`src/rtl/svc_uart_tx_arb_pkg.sv`:
```
// Shared types for the UART TX arbiter: grant states and owner encodings.
package svc_uart_tx_arb_pkg;

  typedef enum logic [1:0] {
    ST_IDLE    = 2'd0,
    ST_GNT_DBG = 2'd1,
    ST_GNT_APP = 2'd2
  } arb_state_t;

  localparam logic [1:0] OWNER_NONE = 2'd0;
  localparam logic [1:0] OWNER_DBG  = 2'd1;
  localparam logic [1:0] OWNER_APP  = 2'd2;

  function automatic logic [1:0] state_to_owner(input arb_state_t s);
    case (s)
      ST_GNT_DBG: return OWNER_DBG;
      ST_GNT_APP: return OWNER_APP;
      default:    return OWNER_NONE;
    endcase
  endfunction

endpackage

```
`src/rtl/svc_uart_tx_arb_fifo.sv`:
```
// Byte-wide synchronous FIFO with show-ahead read data and occupancy count.
module svc_uart_tx_arb_fifo #(
  parameter int ADDR_W = 4
) (
  input  logic            clk,
  input  logic            rst,
  input  logic            i_push,
  input  logic [7:0]      i_data,
  input  logic            i_pop,
  output logic [7:0]      o_data,
  output logic            o_full,
  output logic            o_empty,
  output logic [ADDR_W:0] o_count
);
  localparam int DEPTH = 1 << ADDR_W;
  localparam logic [ADDR_W:0] DEPTH_CNT = (ADDR_W + 1)'(DEPTH);

  logic [7:0]        r_mem [DEPTH];
  logic [ADDR_W-1:0] r_wr_ptr;
  logic [ADDR_W-1:0] r_rd_ptr;
  logic [ADDR_W:0]   r_count;
  logic              w_do_push;
  logic              w_do_pop;

  assign o_full    = (r_count == DEPTH_CNT);
  assign o_empty   = (r_count == '0);
  assign o_count   = r_count;
  assign o_data    = r_mem[r_rd_ptr];
  assign w_do_push = i_push && !o_full;
  assign w_do_pop  = i_pop && !o_empty;

  always_ff @(posedge clk) begin
    if (w_do_push) r_mem[r_wr_ptr] <= i_data;
  end

  // Pointers wrap naturally at DEPTH because they are exactly ADDR_W bits.
  always_ff @(posedge clk or posedge rst) begin
    if (rst) begin
      r_wr_ptr <= '0;
      r_rd_ptr <= '0;
      r_count  <= '0;
    end else begin
      if (w_do_push) r_wr_ptr <= r_wr_ptr + 1'b1;
      if (w_do_pop)  r_rd_ptr <= r_rd_ptr + 1'b1;
      case ({w_do_push, w_do_pop})
        2'b10:   r_count <= r_count + 1'b1;
        2'b01:   r_count <= r_count - 1'b1;
        default: r_count <= r_count;
      endcase
    end
  end

endmodule

```
`src/rtl/svc_uart_tx_arb.sv`:
```
// Shares one svc_uart_tx between the debug bridge and the application UART.
// Grants are frame-locked: released only after an idle gap or a burst limit.
module svc_uart_tx_arb
  import svc_uart_tx_arb_pkg::*;
#(
  parameter int APP_FIFO_ADDR_W = 4,
  parameter int IDLE_CYCLES     = 64,
  parameter int MAX_BURST       = 256
) (
  input  logic                     clk,
  input  logic                     rst,
  input  logic                     dbg_valid,
  input  logic [7:0]               dbg_data,
  output logic                     dbg_ready,
  input  logic                     app_valid,
  input  logic [7:0]               app_data,
  output logic                     app_ready,
  output logic                     utx_valid,
  output logic [7:0]               utx_data,
  input  logic                     utx_ready,
  output logic [1:0]               owner,
  output logic [APP_FIFO_ADDR_W:0] app_fifo_cnt
);
  localparam int  IDLE_W   = $clog2(IDLE_CYCLES + 1);
  localparam int  BURST_W  = (MAX_BURST > 0) ? $clog2(MAX_BURST + 1) : 1;
  localparam bit  BURST_EN = (MAX_BURST > 0);
  localparam logic [IDLE_W-1:0]  IDLE_LAST = IDLE_W'(IDLE_CYCLES - 1);
  localparam logic [IDLE_W-1:0]  IDLE_SAT  = IDLE_W'(IDLE_CYCLES);
  localparam logic [BURST_W-1:0] BURST_LIM = BURST_W'((MAX_BURST > 0) ? MAX_BURST : 1);

  arb_state_t         r_state;
  arb_state_t         w_state_nxt;
  logic [IDLE_W-1:0]  r_idle_cnt;
  logic [BURST_W-1:0] r_burst_cnt;
  logic               r_utx_valid;
  logic [7:0]         r_utx_data;

  logic       w_fifo_full;
  logic       w_fifo_empty;
  logic [7:0] w_fifo_data;
  logic       w_push;
  logic       w_slot_free;
  logic       w_other_pending;
  logic       w_switch;
  logic       w_dbg_acc;
  logic       w_app_acc;
  logic       w_acc;
  logic       w_idle_done;

  svc_uart_tx_arb_fifo #(.ADDR_W(APP_FIFO_ADDR_W)) u_app_fifo (
    .clk     (clk),
    .rst     (rst),
    .i_push  (w_push),
    .i_data  (app_data),
    .i_pop   (w_app_acc),
    .o_data  (w_fifo_data),
    .o_full  (w_fifo_full),
    .o_empty (w_fifo_empty),
    .o_count (app_fifo_cnt)
  );

  assign app_ready   = !rst && !w_fifo_full;
  assign w_push      = app_valid && app_ready;
  assign w_slot_free = !r_utx_valid || utx_ready;

  assign w_other_pending = (r_state == ST_GNT_DBG) ? !w_fifo_empty :
                           (r_state == ST_GNT_APP) ? dbg_valid : 1'b0;
  assign w_switch = BURST_EN && (r_burst_cnt == BURST_LIM) && w_other_pending;

  // Accepts are held off during the switch cycle so a burst never exceeds the limit.
  assign dbg_ready   = (r_state == ST_GNT_DBG) && w_slot_free && !w_switch;
  assign w_dbg_acc   = dbg_valid && dbg_ready;
  assign w_app_acc   = (r_state == ST_GNT_APP) && !w_fifo_empty && w_slot_free && !w_switch;
  assign w_acc       = w_dbg_acc || w_app_acc;
  assign w_idle_done = !w_acc && (r_idle_cnt == IDLE_LAST);

  assign utx_valid = r_utx_valid;
  assign utx_data  = r_utx_data;
  assign owner     = state_to_owner(r_state);

  always_comb begin
    w_state_nxt = r_state;
    case (r_state)
      ST_IDLE: begin
        if (dbg_valid)          w_state_nxt = ST_GNT_DBG;
        else if (!w_fifo_empty) w_state_nxt = ST_GNT_APP;
      end
      ST_GNT_DBG: begin
        if (w_switch)         w_state_nxt = ST_GNT_APP;
        else if (w_idle_done) w_state_nxt = ST_IDLE;
      end
      ST_GNT_APP: begin
        if (w_switch)         w_state_nxt = ST_GNT_DBG;
        else if (w_idle_done) w_state_nxt = ST_IDLE;
      end
      default: w_state_nxt = ST_IDLE;
    endcase
  end

  always_ff @(posedge clk or posedge rst) begin
    if (rst) r_state <= ST_IDLE;
    else     r_state <= w_state_nxt;
  end

  always_ff @(posedge clk or posedge rst) begin
    if (rst) begin
      r_idle_cnt  <= '0;
      r_burst_cnt <= '0;
    end else if (r_state == ST_IDLE || w_switch) begin
      r_idle_cnt  <= '0;
      r_burst_cnt <= '0;
    end else if (w_acc) begin
      r_idle_cnt <= '0;
      if (r_burst_cnt != BURST_LIM) r_burst_cnt <= r_burst_cnt + 1'b1;
    end else if (r_idle_cnt != IDLE_SAT) begin
      r_idle_cnt <= r_idle_cnt + 1'b1;
    end
  end

  always_ff @(posedge clk or posedge rst) begin
    if (rst) begin
      r_utx_valid <= 1'b0;
      r_utx_data  <= '0;
    end else if (w_acc) begin
      r_utx_valid <= 1'b1;
      r_utx_data  <= w_dbg_acc ? dbg_data : w_fifo_data;
    end else if (utx_ready) begin
      r_utx_valid <= 1'b0;
    end
  end

endmodule

```
`config.mk`:
```
export PLATFORM = ihp-sg13g2
export DESIGN_NAME = svc_uart_tx_arb
export DESIGN_NICKNAME = d
export VERILOG_FILES = /design/src/rtl/svc_uart_tx_arb_pkg.sv /design/src/rtl/svc_uart_tx_arb_fifo.sv /design/src/rtl/svc_uart_tx_arb.sv
export SDC_FILE = /design/constraint.sdc
export NUM_CORES = 1
export LEC_CHECK = 0
export ABC_AREA = 1
export BUFFER_PORTS_ARGS = -buffer_cell sg13g2_buf_2
export CORE_ASPECT_RATIO = 0.5
export CORE_UTILIZATION = 30
export DETAILED_ROUTE_END_ITERATION = 8
export GPL_TIMING_DRIVEN = 0
export HOLD_SLACK_MARGIN = 0.15
export PLACE_DENSITY_LB_ADDON = 0.12
export SKIP_CTS_REPAIR_TIMING = 1
export SYNTH_ARGS = -nofsm -noshare
export SYNTH_HDL_FRONTEND = slang
export SYNTH_SLANG_ARGS = --single-unit
```
`constraint.sdc`:
```
create_clock -name clk -period 6.3 [get_ports clk]
set_clock_uncertainty 0.05 [all_clocks]
set_input_delay 0.945 -clock clk [delete_from_list [all_inputs] [get_ports clk]]
set_output_delay 0.945 -clock clk [all_outputs]
set_load 0.01 [all_outputs]
```
# --- Word-level counts from Yosys, hierarchy flattened ---
# Memories as Yosys holds them, arrays and structs flattened.
# Index checks and enable logic that the tools add are counted.
totals:
  register_bits: 40
  ramBits: 128
  input_bits: 21
  elab_cells: 75
  memories: 1
op_classes:
  n_addsub: 6
  eq_ne: 10
  n_mux: 21
  reduce_logical: 29
mem_list:
  columns: ["memory", "depth", "width", "rd", "rd_ports_with_merged_regs", "wr", "line_no", "rtl"]
  rows:
  - ["u_app_fifo.r_mem", 16, 8, 1, 0, 1, "svc_uart_tx_arb_fifo.sv:18", "logic [7:0] r_mem [DEPTH];"]
op_table:
  columns: ["cell", "count"]
  rows:
  - ["$mux W9", 3]
  - ["$mux W7", 3]
  - ["$logic_and A1 B1 Y1", 12]
  - ["$mux W2", 5]
  - ["$pmux W5 S2", 1]
  - ["$add A9 B1 Y9 const B", 1]
  - ["$eq A9 B9 Y1 const B", 1]
  - ["$ne A9 B9 Y1 const B", 1]
  - ["$add A4 B1 Y4 const B", 2]
  - ["$mux W8", 1]
  - ["$reduce_bool A2 Y1", 4]
  - ["$add A7 B1 Y7 const B", 1]
  - ["$eq A7 B6 Y1 const B", 1]
  - ["$ne A7 B7 Y1 const B", 1]
  - ["$logic_not A1 Y1", 6]
  - ["$mux W1", 6]
  - ["$pmux W2 S3", 1]
  - ["$add A5 B1 Y5 const B", 1]
  - ["$eq A5 B5 Y1 const B", 1]
  - ["$logic_not A5 Y1", 1]
  - ["$sub A5 B1 Y5 const B", 1]
  - ["$eq A2 B1 Y1 const B", 2]
  - ["$eq A2 B2 Y1 const B", 2]
  - ["$pmux W2 S2", 1]
  - ["5 further kinds", 7]

# --- Logic depth before layout (Yosys ltp) ---
# Gate-level depths: netlist of run 1.
logic_depth:
  depth_word: 13
  depth_mapped: 17
  ltp_nobuf: 16

# --- Modules after synthesis ---
# A second synthesis of run 1 with hierarchy kept.
unflattened:
  hier_cells: 930
  area_unflattened_um2: 14768.6
by_module_without_submodules:
  columns: ["module", "instances", "cells_per_inst", "area_per_inst_um2", "seq_area_each_um2"]
  rows:
  - ["svc_uart_tx_arb_fifo", 1, 740, 12101.6, 6907.4]
  - ["svc_uart_tx_arb", 1, 190, 2667.1, 1322.7]

# --- Worst setup path before layout of run 1 ---
# OpenSTA, ideal clock, no wires.
synth_path:
  path_type: "input -> register"
  startpoint: "in rst"
  endpoint: "mem u_app_fifo.r_mem[12][0]"
  setup_time_ns: 0.130
  t_arrival_ns: 2.460
  required_time_ns: 6.120
  path_slack_ns: 3.660
  cell_stages: 7
  path_buffers: 2
  path_cell_list: "inv_1 > nand3_1 > buf_4 > nor3_1 > nand2_2 > buf_1 > o21ai_1"
synth_via:
  elab_chain_len: 6
synth_rtl:
  columns: ["item", "line_no", "rtl"]
  rows:
  - ["start: declaration", "svc_uart_tx_arb.sv:11", "input logic rst,"]
  - ["$logic_not A1 Y1 (no line)", null, null]
  - ["$logic_and A1 B1 Y1", "svc_uart_tx_arb.sv:62", "assign app_ready = !rst && !w_fifo_full;"]
  - ["$logic_and A1 B1 Y1", "svc_uart_tx_arb.sv:63", "assign w_push = app_valid && app_ready;"]
  - ["$logic_and A1 B1 Y1", "svc_uart_tx_arb_fifo.sv:29", "assign w_do_push = i_push && !o_full;"]
  - ["$mux W1", "svc_uart_tx_arb_fifo.sv:33", "if (w_do_push) r_mem[r_wr_ptr] <= i_data;"]
  - ["$mux W1 (implied by the code)", "svc_uart_tx_arb_fifo.sv:33", null]
  - ["end: declaration", "svc_uart_tx_arb_fifo.sv:18", null]
# Every way passes these cells.

# --- Worst setup path after layout of run 1 ---
layout_path:
  startpoint: "in rst"
  endpoint: "mem u_app_fifo.r_mem[4][1]"
# The elaborated chain is that of the path after synthesis.

==> results of run 1 <==
-- cell usage in the layout (no fill, tap or decap), drive strengths merged --
cell and count:
a21o 1, a21oi 36, a221oi 15, a22oi 17, and2 3, buf 192
dfrbpq 168, inv 59, mux2 3, nand2 202, nand2b 60, nand3 49
nand3b 1, nand4 1, nor2 37, nor2b 10, nor3 24, nor4 2
o21ai 150, or3 1, tiehi 128, xnor2 8, xor2 2
-- registers in the layout, indices dropped and copies added, names as in the netlist --
| register | flops |
|---|---|
| r_burst_cnt | 9 |
| r_idle_cnt | 7 |
| r_state | 2 |
| u_app_fifo.o_count | 5 |
| u_app_fifo.r_mem | 128 |
| u_app_fifo.r_rd_ptr | 4 |
| u_app_fifo.r_wr_ptr | 4 |
| utx_data | 8 |
| utx_valid | 1 |
-- where the power goes --
group	internal, W	switching [W]	total (W)
sequential	0.00198	0.000135	0.00212
clock	0.00113	0.000426	0.00156
combinational	0.000401	0.000714	0.00112
-- cells by family (layout without fill, tap and decap cells) --
family                 Yosys count  count (layout)  share of synthesized area [%]
multiplexers                     3               3                          0.377
flip-flops                     168             168                           57.0
AND/OR/NAND/NOR                390             390                           22.4
AO/OA/AOI/OAI                  219             219                           14.6
other                            1             128                         0.0502
XOR/XNOR                        10              10                           1.00
buffers and inverters          100             251                           4.64
-- final cells by class --
class | count | area [um^2]
plain buffers | 49 | 383
flip-flops and latches | 168 | 8230
repair buffers | 94 | 751
tie cells | 128 | 929
fillers | 2948 | 28400
clock buffers | 49 | 2220
multi-input cells | 622 | 5540
clock inverters | 8 | 43.5
inverters | 51 | 287
-- worst paths after layout --
check / to / depth (start not counted) / from / slack [ns]
worst min register to register: r_idle_cnt[0] / 1 / r_idle_cnt[0] / 0.23
min in group asynchronous: utx_valid / 3 / rst / 0.94
worst max register to register: u_app_fifo.r_mem[4][1] / 11 / u_app_fifo.o_count[0] / 4.29
max in group asynchronous: utx_data[4] / 5 / rst / 4.66
worst max-delay path: u_app_fifo.r_mem[4][1] / 12 / rst / 3.39
worst min-delay path: r_idle_cnt[0] / 1 / r_idle_cnt[0] / 0.23
-- cells in the mapped netlist (8+ instances only) --
cell type	instances	area (um^2)
nand2_1	185	1340
dfrbpq_1	168	8230
o21ai_1	150	1360
nand2b_1	60	544
nand3_1	49	445
inv_1	48	261
buf_1	45	327
a21oi_1	35	318
nor2_1	33	240
nor3_1	21	191
a22oi_1	17	184
nand2_2	17	185
a221oi_1	15	218
xnor2_1	8	116
-- layer usage --
| metal | vias to the layer above | track usage (%) | wire (um) |
|---|---|---|---|
| Metal4 | 0 | 0 | 1060 |
| Metal1 | 3563 | - | - |
| Metal3 | 88 | 13.2 | 17600 |
| Metal2 | 3116 | 15.9 | 16800 |
| Metal5 | - | 0 | 0 |
-- through the flow --
| stage | instance area [um^2] | util (%) |
|---|---|---|
| 6_report | 18400 | 39.3 |
| 5_1_grt | 18400 | 39.3 |
| 4_1_cts | 18400 | 39.3 |
| 3_5_place_dp | 16100 | 34.4 |
| 3_3_place_gp | 15700 | 33.6 |
| 2_1_floorplan | 15400 | - |
-- critical path, cell delays in order --
cell     delay (ns)
buf_2          0.06
inv_1          0.03
buf_1          0.12
buf_1          0.20
buf_1          0.24
nand3_1        0.13
buf_4          0.13
nor3_1         0.37
nand2_2        0.29
buf_1          0.18
buf_1          0.19
o21ai_1        0.12
==> impl_results.md, run 1 <==
- Status: finished with violations
- Failing checks: max-fanout violations
- LEAKAGE: 1880 nW
- Crit path time final: 2.91 ns
- Area grow syn2layout: 27.3%
- Drt wl/cell: 30.4 um
- Slack of the critical path: 3.39 ns
- Share of layout cells above drive strength 1: 10.5%
- H-tree levels: 5
- Crit path kind: in2reg
- Post-Route WL: 35.5 mm
- Total I/O pin count: 39
- Fmax: 0.344 GHz
- Initial Util: 30.9%
- Critical Path RT: 6.40 ns
- Vias per cell: 5.79
- First-pass GRT wire length: 52.9 mm
- Max Buffers Root-to-Sink: 3
- Sequential area share after synthesis: 57.0%
- Setup TNS Final: 0 ns
- Tot GR Track Use: 7.23%
- Worst hold slack: 0.230 ns
- Cells after Synth: 891
- Vias in the first global route: 7,247
- # DRC: 0
- Tcrit/Tclk final: 46.2%
- Mapped cell area: 14,400 um^2
- Total power: 0.00479 W
- Netlist cell types: 33
- Tightest Pin Transition: 0.458 ns
- Critical path capture point type: flop
- Total CTS buffers: 49
- GR Overflow Total: 0
- YS warnings: 1
- Non-filler cells in the finished layout: 1,169
- Ys flop type: dfrbpq_1
- TritonCTS clock tree: built
- Placed instance count: 1,112
- RSZ-0062 raised after global routing: no
- Largest net degree at the start of global routing: 17
- Clock transition at the registers of the reported paths: 0.02 ns
- CTS Root Cell: buf_16
- Fin. Hold Viols: 0
- Initial antenna violation count: 0
- Antenna Cells: 0
- Final ANT Viol Nets: 0
- Final setup fails: 0
- Die Ht: 190 um
- Dpl hpwl: 27.7 mm
- Crit Path Max Fanout: 8
- Min-Delay Path Class: reg2reg
- Die Area: 65,700 um^2
- Nets@finish: 1,184
- Final max-slew violation count: 0
- MaxCap Viol Count: 0
- Die width: 345 um
- Pwr/cell area: 261 nW/um^2
- Worst slack, placed: 3.05 ns
- Core Box Area: 46,800 um^2
- First DRT Iteration DRCs: 398
- TritonCTS Sinks: 168
- Slew Limit Headroom: 81.7%
- # rows: 40
- Pre-antenna DRT Iters: 4
- Syn avg cell area: 16.2 um^2
- Nature of the critical path startpoint: primary input
- CP arrival: 3.01 ns
- Max-fanout violation count: 1
- DR vias: 6,767
- Clock latency on the worst-skew pair: 0.29 ns
- Tapcell count: 0
- GPL Wtd Cong: 0.462
- IO buf count: 38
- Yosys reg bits: 168
- VDD IR-drop max: 4.60 mV
Note: power is estimated with default switching activity, not from simulation.
==> run 2: changes to the inputs <==
==> constraint.sdc (replaced) <==
create_clock -name clk -period 2.43 [get_ports clk]
set_clock_uncertainty 0.05 [all_clocks]
set_input_delay 0.3645 -clock clk [delete_from_list [all_inputs] [get_ports clk]]
set_output_delay 0.3645 -clock clk [all_outputs]
set_load 0.01 [all_outputs]
==> run 2 against run 1 <==
  * The run still ends with max-fanout violations unresolved
  * Sequential power grew to 2.6 times the previous value
  * Final area barely moved
  * Sequential share of layout area hardly changed
  * Critical path type unchanged
==> impl_results.md, run 2 (same netlist as run 1, synthesis figures left out) <==
- Total CTS buffers: 49
- Antenna Cells: 0
- Max Buffers Root-to-Sink: 3
- Drt wl/cell: 30.4 um
- Tcrit/Tclk final: 91.1%
- Final max-slew violation count: 0
- VDD IR-drop max: 12.0 mV
- Crit path max-delay family: buffers and inverters
- Critical Path RT: 2.53 ns
- CP arrival: 2.32 ns
- Largest register FFs: 128
- R2R setup slack: 0.43 ns
- Worst Hold Endpoint: utx_data[7]
- FF-to-FF End: r_idle_cnt[3]
- Post-Route WL: 35.6 mm
- IO buf count: 38
- Slew Limit Headroom: 82.8%
- Critical path capture point type: flop
- Tapcell count: 0
- Core Box Area: 46,800 um^2
- Reg-to-Reg Start: r_burst_cnt[0]
- First-pass GRT wire length: 52.9 mm
- Initial antenna violation count: 0
- Total power: 0.0124 W
- Most common cell after layout, fill and taps aside: nand2_1
- Slowest cell delay on critical path: 0.35 ns
- Status: finished with violations
- Fin. Hold Viols: 0
- Pwr/cell area: 675 nW/um^2
- Final Util: 39.3%
- Die width: 345 um
- Share of layout cells above drive strength 1: 10.6%
- Dpl hpwl: 27.7 mm
- Die Ht: 190 um
- Metal2 Use GR: 15.9%
- Vias per cell: 5.80
- Global routing usage on Metal3: 13.2%
- # DRC: 0
- FILL cells: 2,947
- Final setup fails: 0
- First DRT Iteration DRCs: 406
- Crit path time final: 2.21 ns
- Crit path buf inv count: 8
- Tightest Pin Transition: 0.430 ns
- Most frequent cells in the layout: nand2_1, dfrbpq_1, o21ai_1
- Pre-antenna DRT Iters: 4
- H-tree levels: 5
- Min-Delay Path Class: in2reg
- Length in cells of the worst reg-to-reg path: 15
- Area grow syn2layout: 27.3%
- RSZ-0062 raised after global routing: no
- Nature of the critical path startpoint: primary input
- CTS Root Cell: buf_16
- # rows: 40
- Hold Path Stages: 3
- Slowest stage cell, crit path: nor3_1
- TritonCTS clock tree: built
- Failing checks: max-fanout violations
- DR vias: 6,785
- Worst Hold Launch: dbg_data[7]
- Tot GR Track Use: 7.23%
- Clock latency on the worst-skew pair: 0.29 ns
- TritonCTS Sinks: 168
- Cell Chain, Critical Path: buf_2 > inv_1 > buf_1 > buf_1 > buf_1 > nand3_1 > buf_4 > nor3_1 > nand2_2 > buf_1 > buf_1 > o21ai_1
- Initial Util: 30.9%
- LEAKAGE: 1880 nW
- Most Used Layer, Global Route: Metal2
- Nets@finish: 1,184
- Largest register by flop count: u_app_fifo.r_mem
- Most used cell, CP: buf_1
- MaxCap Viol Count: 0
- Crit path kind: in2reg
- GR Overflow Total: 0
- Clock transition at the registers of the reported paths: 0.02 ns
- Die Area: 65,700 um^2
- Fmax: 0.452 GHz
- Grt Metal4 use: 0%
- Max-fanout violation count: 1
- Crit Path Max Fanout: 8
- GPL Wtd Cong: 0.462
- Vias in the first global route: 7,247
- Final ANT Viol Nets: 0
- Total I/O pin count: 39
- Largest net degree at the start of global routing: 17
==> run 2: worst max path at each step <==
stage	start	end	slack (ns)	cells past startpoint
5_1_grt	rst	u_app_fifo.r_mem[14][2]	0.02	12
3_5_place_dp	rst	u_app_fifo.r_mem[4][1]	-0.24	12
6_report	rst	u_app_fifo.r_mem[14][5]	0.22	12
4_1_cts	rst	u_app_fifo.r_mem[4][4]	0.07	12
2_1_floorplan	rst	u_app_fifo.r_mem[12][0]	0.37	7
3_3_place_gp	rst	u_app_fifo.r_mem[5][2]	-0.51	8
==> run 2: power by group <==
part / switching (W) / internal (W) / total, W
clock network: 0.00110 / 0.00293 / 0.00404
logic: 0.00185 / 0.00104 / 0.00289
registers: 0.000350 / 0.00514 / 0.00550
total: 0.00331 / 0.00911 / 0.0124
==> run 2: per-stage QoR <==
stage	setup slack, ns	setup TNS, ns	std cells	hold WS, ns	instance area, um^2
after floorplan	0.371	0	1018	0.200	15400
after CTS	0.0693	0	1169	0.192	18400
after global routing	0.0161	0	1169	0.203	18400
after detailed placement	-0.237	-5.40	1112	0.220	16100
after global placement	-0.509	-42.61	1056	0.219	15700
final	0.215	0	1169	0.220	18400
==> run 2: layout make-up <==
class	count	area, um^2	share of cell area (%)
clock inverters	8	43.5	0.237
tie cells	128	929	5.05
plain buffers	49	383	2.08
inverters	51	287	1.56
repair buffers	94	751	4.08
multi-input cells	622	5540	30.1
clock buffers	49	2220	12.1
flip-flops and latches	168	8230	44.8
==> run 2: per-layer routing <==
| metal | up-vias | routed length (um) | part of all wire, % |
|---|---|---|---|
| Metal1 | 3565 | - | - |
| Metal2 | 3114 | 17000 | 48 |
| Metal3 | 102 | 17600 | 50 |
| Metal4 | 4 | 937 | 2.6 |
| Metal5 | - | 39 | 0.11 |
==> run 2: worst min-delay path: stages <==
cell      delay [ns]
buf_2           0.05
nand2_1         0.05
nand3b_1        0.04
==> run 3: changes to the inputs <==
--- a/config.mk
+++ b/config.mk
@@ -14,6 +14,7 @@
 export HOLD_SLACK_MARGIN = 0.15
 export PLACE_DENSITY_LB_ADDON = 0.12
 export SKIP_CTS_REPAIR_TIMING = 1
+export SLEW_MARGIN = 20
 export SYNTH_ARGS = -nofsm -noshare
 export SYNTH_HDL_FRONTEND = slang
 export SYNTH_SLANG_ARGS = --single-unit
==> constraint.sdc (replaced) <==
create_clock -name clk -period 2.1 [get_ports clk]
set_clock_uncertainty 0.05 [all_clocks]
set_input_delay 0.315 -clock clk [delete_from_list [all_inputs] [get_ports clk]]
set_output_delay 0.315 -clock clk [all_outputs]
set_load 0.01 [all_outputs]
==> run 3 against run 2 <==
  * The run still ends with max-fanout violations unresolved
  * Worst setup slack worse by 0.064 ns
  * Non-clock buffer count is 17 higher
  * Count of clock-buffer cells in the layout stayed put
  * Highest routed layer unchanged
  * Clock power is 15% higher
  * Final area is 0.93% higher
  * Hold slack worse by 0.048 ns
  * Sequential power is 16% higher
  * Largest cell class unchanged
  * Critical endpoint is now utx_data[7]
  * Largest power group unchanged
  * Sequential cell count stayed put
==> impl_results.md, run 3 (same netlist as run 1, synthesis figures left out) <==
- CTS Root Cell: buf_16
- Critical Path RT: 2.22 ns
- Vias per cell: 5.74
- RSZ-0062 raised after global routing: yes
- Most frequent cells in the layout: nand2_1, dfrbpq_1, o21ai_1
- FILL cells: 2,943
- Worst Hold Endpoint: utx_data[7]
- Vias in the first global route: 7,247
- Tot GR Track Use: 7.23%
- Tapcell count: 0
- DP Area: 16,100 um^2
- Share of layout cells above drive strength 1: 11.7%
- Critical path capture point type: flop
- VDD IR-drop max: 13.7 mV
- Die Ht: 190 um
- Max-fanout violation count: 1
- Slowest cell delay on critical path: 0.28 ns
- Final setup fails: 0
- Placed instance count: 1,112
- Cell Chain, Critical Path: buf_2 > buf_1 > nand2_1 > inv_1 > buf_1 > buf_1 > a221oi_1 > a22oi_1 > nor2_1 > nor3_1 > nand3b_1
- Tcrit/Tclk final: 92.8%
- First-pass GRT wire length: 52.9 mm
- Clock transition at the registers of the reported paths: 0.02 ns
- Die width: 345 um
- R2R setup slack: 0.15 ns
- Nature of the critical path startpoint: flop
- Pre-antenna DRT Iters: 4
- Max Buffers Root-to-Sink: 3
- Drt wl/cell: 30.1 um
- Area grow syn2layout: 28.5%
- First DRT Iteration DRCs: 392
- DR vias: 6,805
- Antenna Cells: 0
- Die Area: 65,700 um^2
- Crit path time final: 1.95 ns
- Largest net degree at the start of global routing: 17
- Final Cell Area: 18,600 um^2
- Crit path buf inv count: 5
- Nets@finish: 1,201
- Largest register FFs: 128
- TritonCTS Sinks: 168
- GPL Wtd Cong: 0.462
- H-tree levels: 5
- Status: finished with violations
- Final max-slew violation count: 0
- Pwr/cell area: 776 nW/um^2
- Fin. Hold Viols: 0
- Slew Limit Headroom: 84.9%
- Fmax: 0.513 GHz
- Crit path depth: 11
- Dpl hpwl: 27.7 mm
- TritonCTS clock tree: built
- Worst Hold Launch: dbg_data[7]
- GR Overflow Total: 0
- Clock latency on the worst-skew pair: 0.29 ns
- Min-Delay Path Class: in2reg
- Most common cell after layout, fill and taps aside: nand2_1
- Total I/O pin count: 39
- Initial antenna violation count: 0
- Most used cell, CP: buf_1
- Reg-to-Reg Start: u_app_fifo.r_rd_ptr[0]
- Core Box Area: 46,800 um^2
- Post-Route WL: 35.7 mm
- # DRC: 0
- Initial Util: 30.9%
- # rows: 40
- IO buf count: 38
- Crit Path Max Fanout: 8
- Non-filler cells in the finished layout: 1,186
- Crit path kind: reg2reg
- Largest register by flop count: u_app_fifo.r_mem
- Crit path max-delay family: buffers and inverters
- Hold Path Stages: 3
- MaxCap Viol Count: 0
- FF-to-FF End: utx_data[7]
- Failing checks: max-fanout violations
- Tightest Pin Transition: 0.379 ns
- Slowest stage cell, crit path: buf_1
- Final ANT Viol Nets: 0
- Total CTS buffers: 49
- CP arrival: 2.07 ns
- Length in cells of the worst reg-to-reg path: 11
- LEAKAGE: 1870 nW
==> run 3: power by group <==
part           total [W]  switching, W  internal (W)
sequential       0.00636      0.000408       0.00595
combinational    0.00338       0.00216       0.00122
clock            0.00466       0.00127       0.00339
total             0.0144       0.00384        0.0106
==> run 3: worst max-delay path by stage <==
stage | startpoint | to | slack (ns)
final | u_app_fifo.r_rd_ptr[0] | utx_data[7] | 0.15
after global routing | rst | u_app_fifo.r_mem[9][6] | -0.05
after CTS | rst | u_app_fifo.r_mem[4][4] | -0.21
after detailed placement | rst | u_app_fifo.r_mem[4][1] | -0.52
after global placement | rst | u_app_fifo.r_mem[5][2] | -0.79
after floorplan | rst | u_app_fifo.r_mem[12][0] | 0.09
==> run 3: tightest hold or removal path: stages <==
cell,delay [ns]
buf_2,0.05
nand2_1,0.05
nand3b_1,0.04
==> run 3: cell type report <==
type	instances	area, um^2	share of cell area (%)
Clock buffer	49	2220	12.0
Inverter	51	287	1.54
Timing Repair Buffer	111	885	4.77
Clock inverter	8	43.5	0.235
Multi-Input combinational cell	622	5580	30.1
Buffer	49	383	2.06
Sequential cell	168	8230	44.3
Tie cell	128	929	5.00
==> run 3: layer usage <==
metal / vias up / routed length [um] / track usage [%]
Metal1: 3592 / - / -
Metal2: 3108 / 17200 / 15.9
Metal3: 101 / 17600 / 13.2
Metal4: 4 / 816 / 0
Metal5: - / 24 / 0
==> run 3: through the flow <==
| stage | utilization (%) | power, W | worst slack (ns) | hold WS [ns] | setup TNS (ns) |
|---|---|---|---|---|---|
| detailed placement | 34.4 | 0.00975 | -0.517 | 0.220 | -32.83 |
| global placement | 33.6 | 0.00955 | -0.790 | 0.219 | -79.82 |
| global route | 39.7 | 0.0151 | -0.0477 | 0.152 | -0.398 |
| finish | 39.7 | 0.0144 | 0.151 | 0.172 | 0 |
| floorplan | - | 0.00838 | 0.0903 | 0.200 | 0 |
| CTS | 39.3 | 0.0144 | -0.211 | 0.143 | -4.06 |
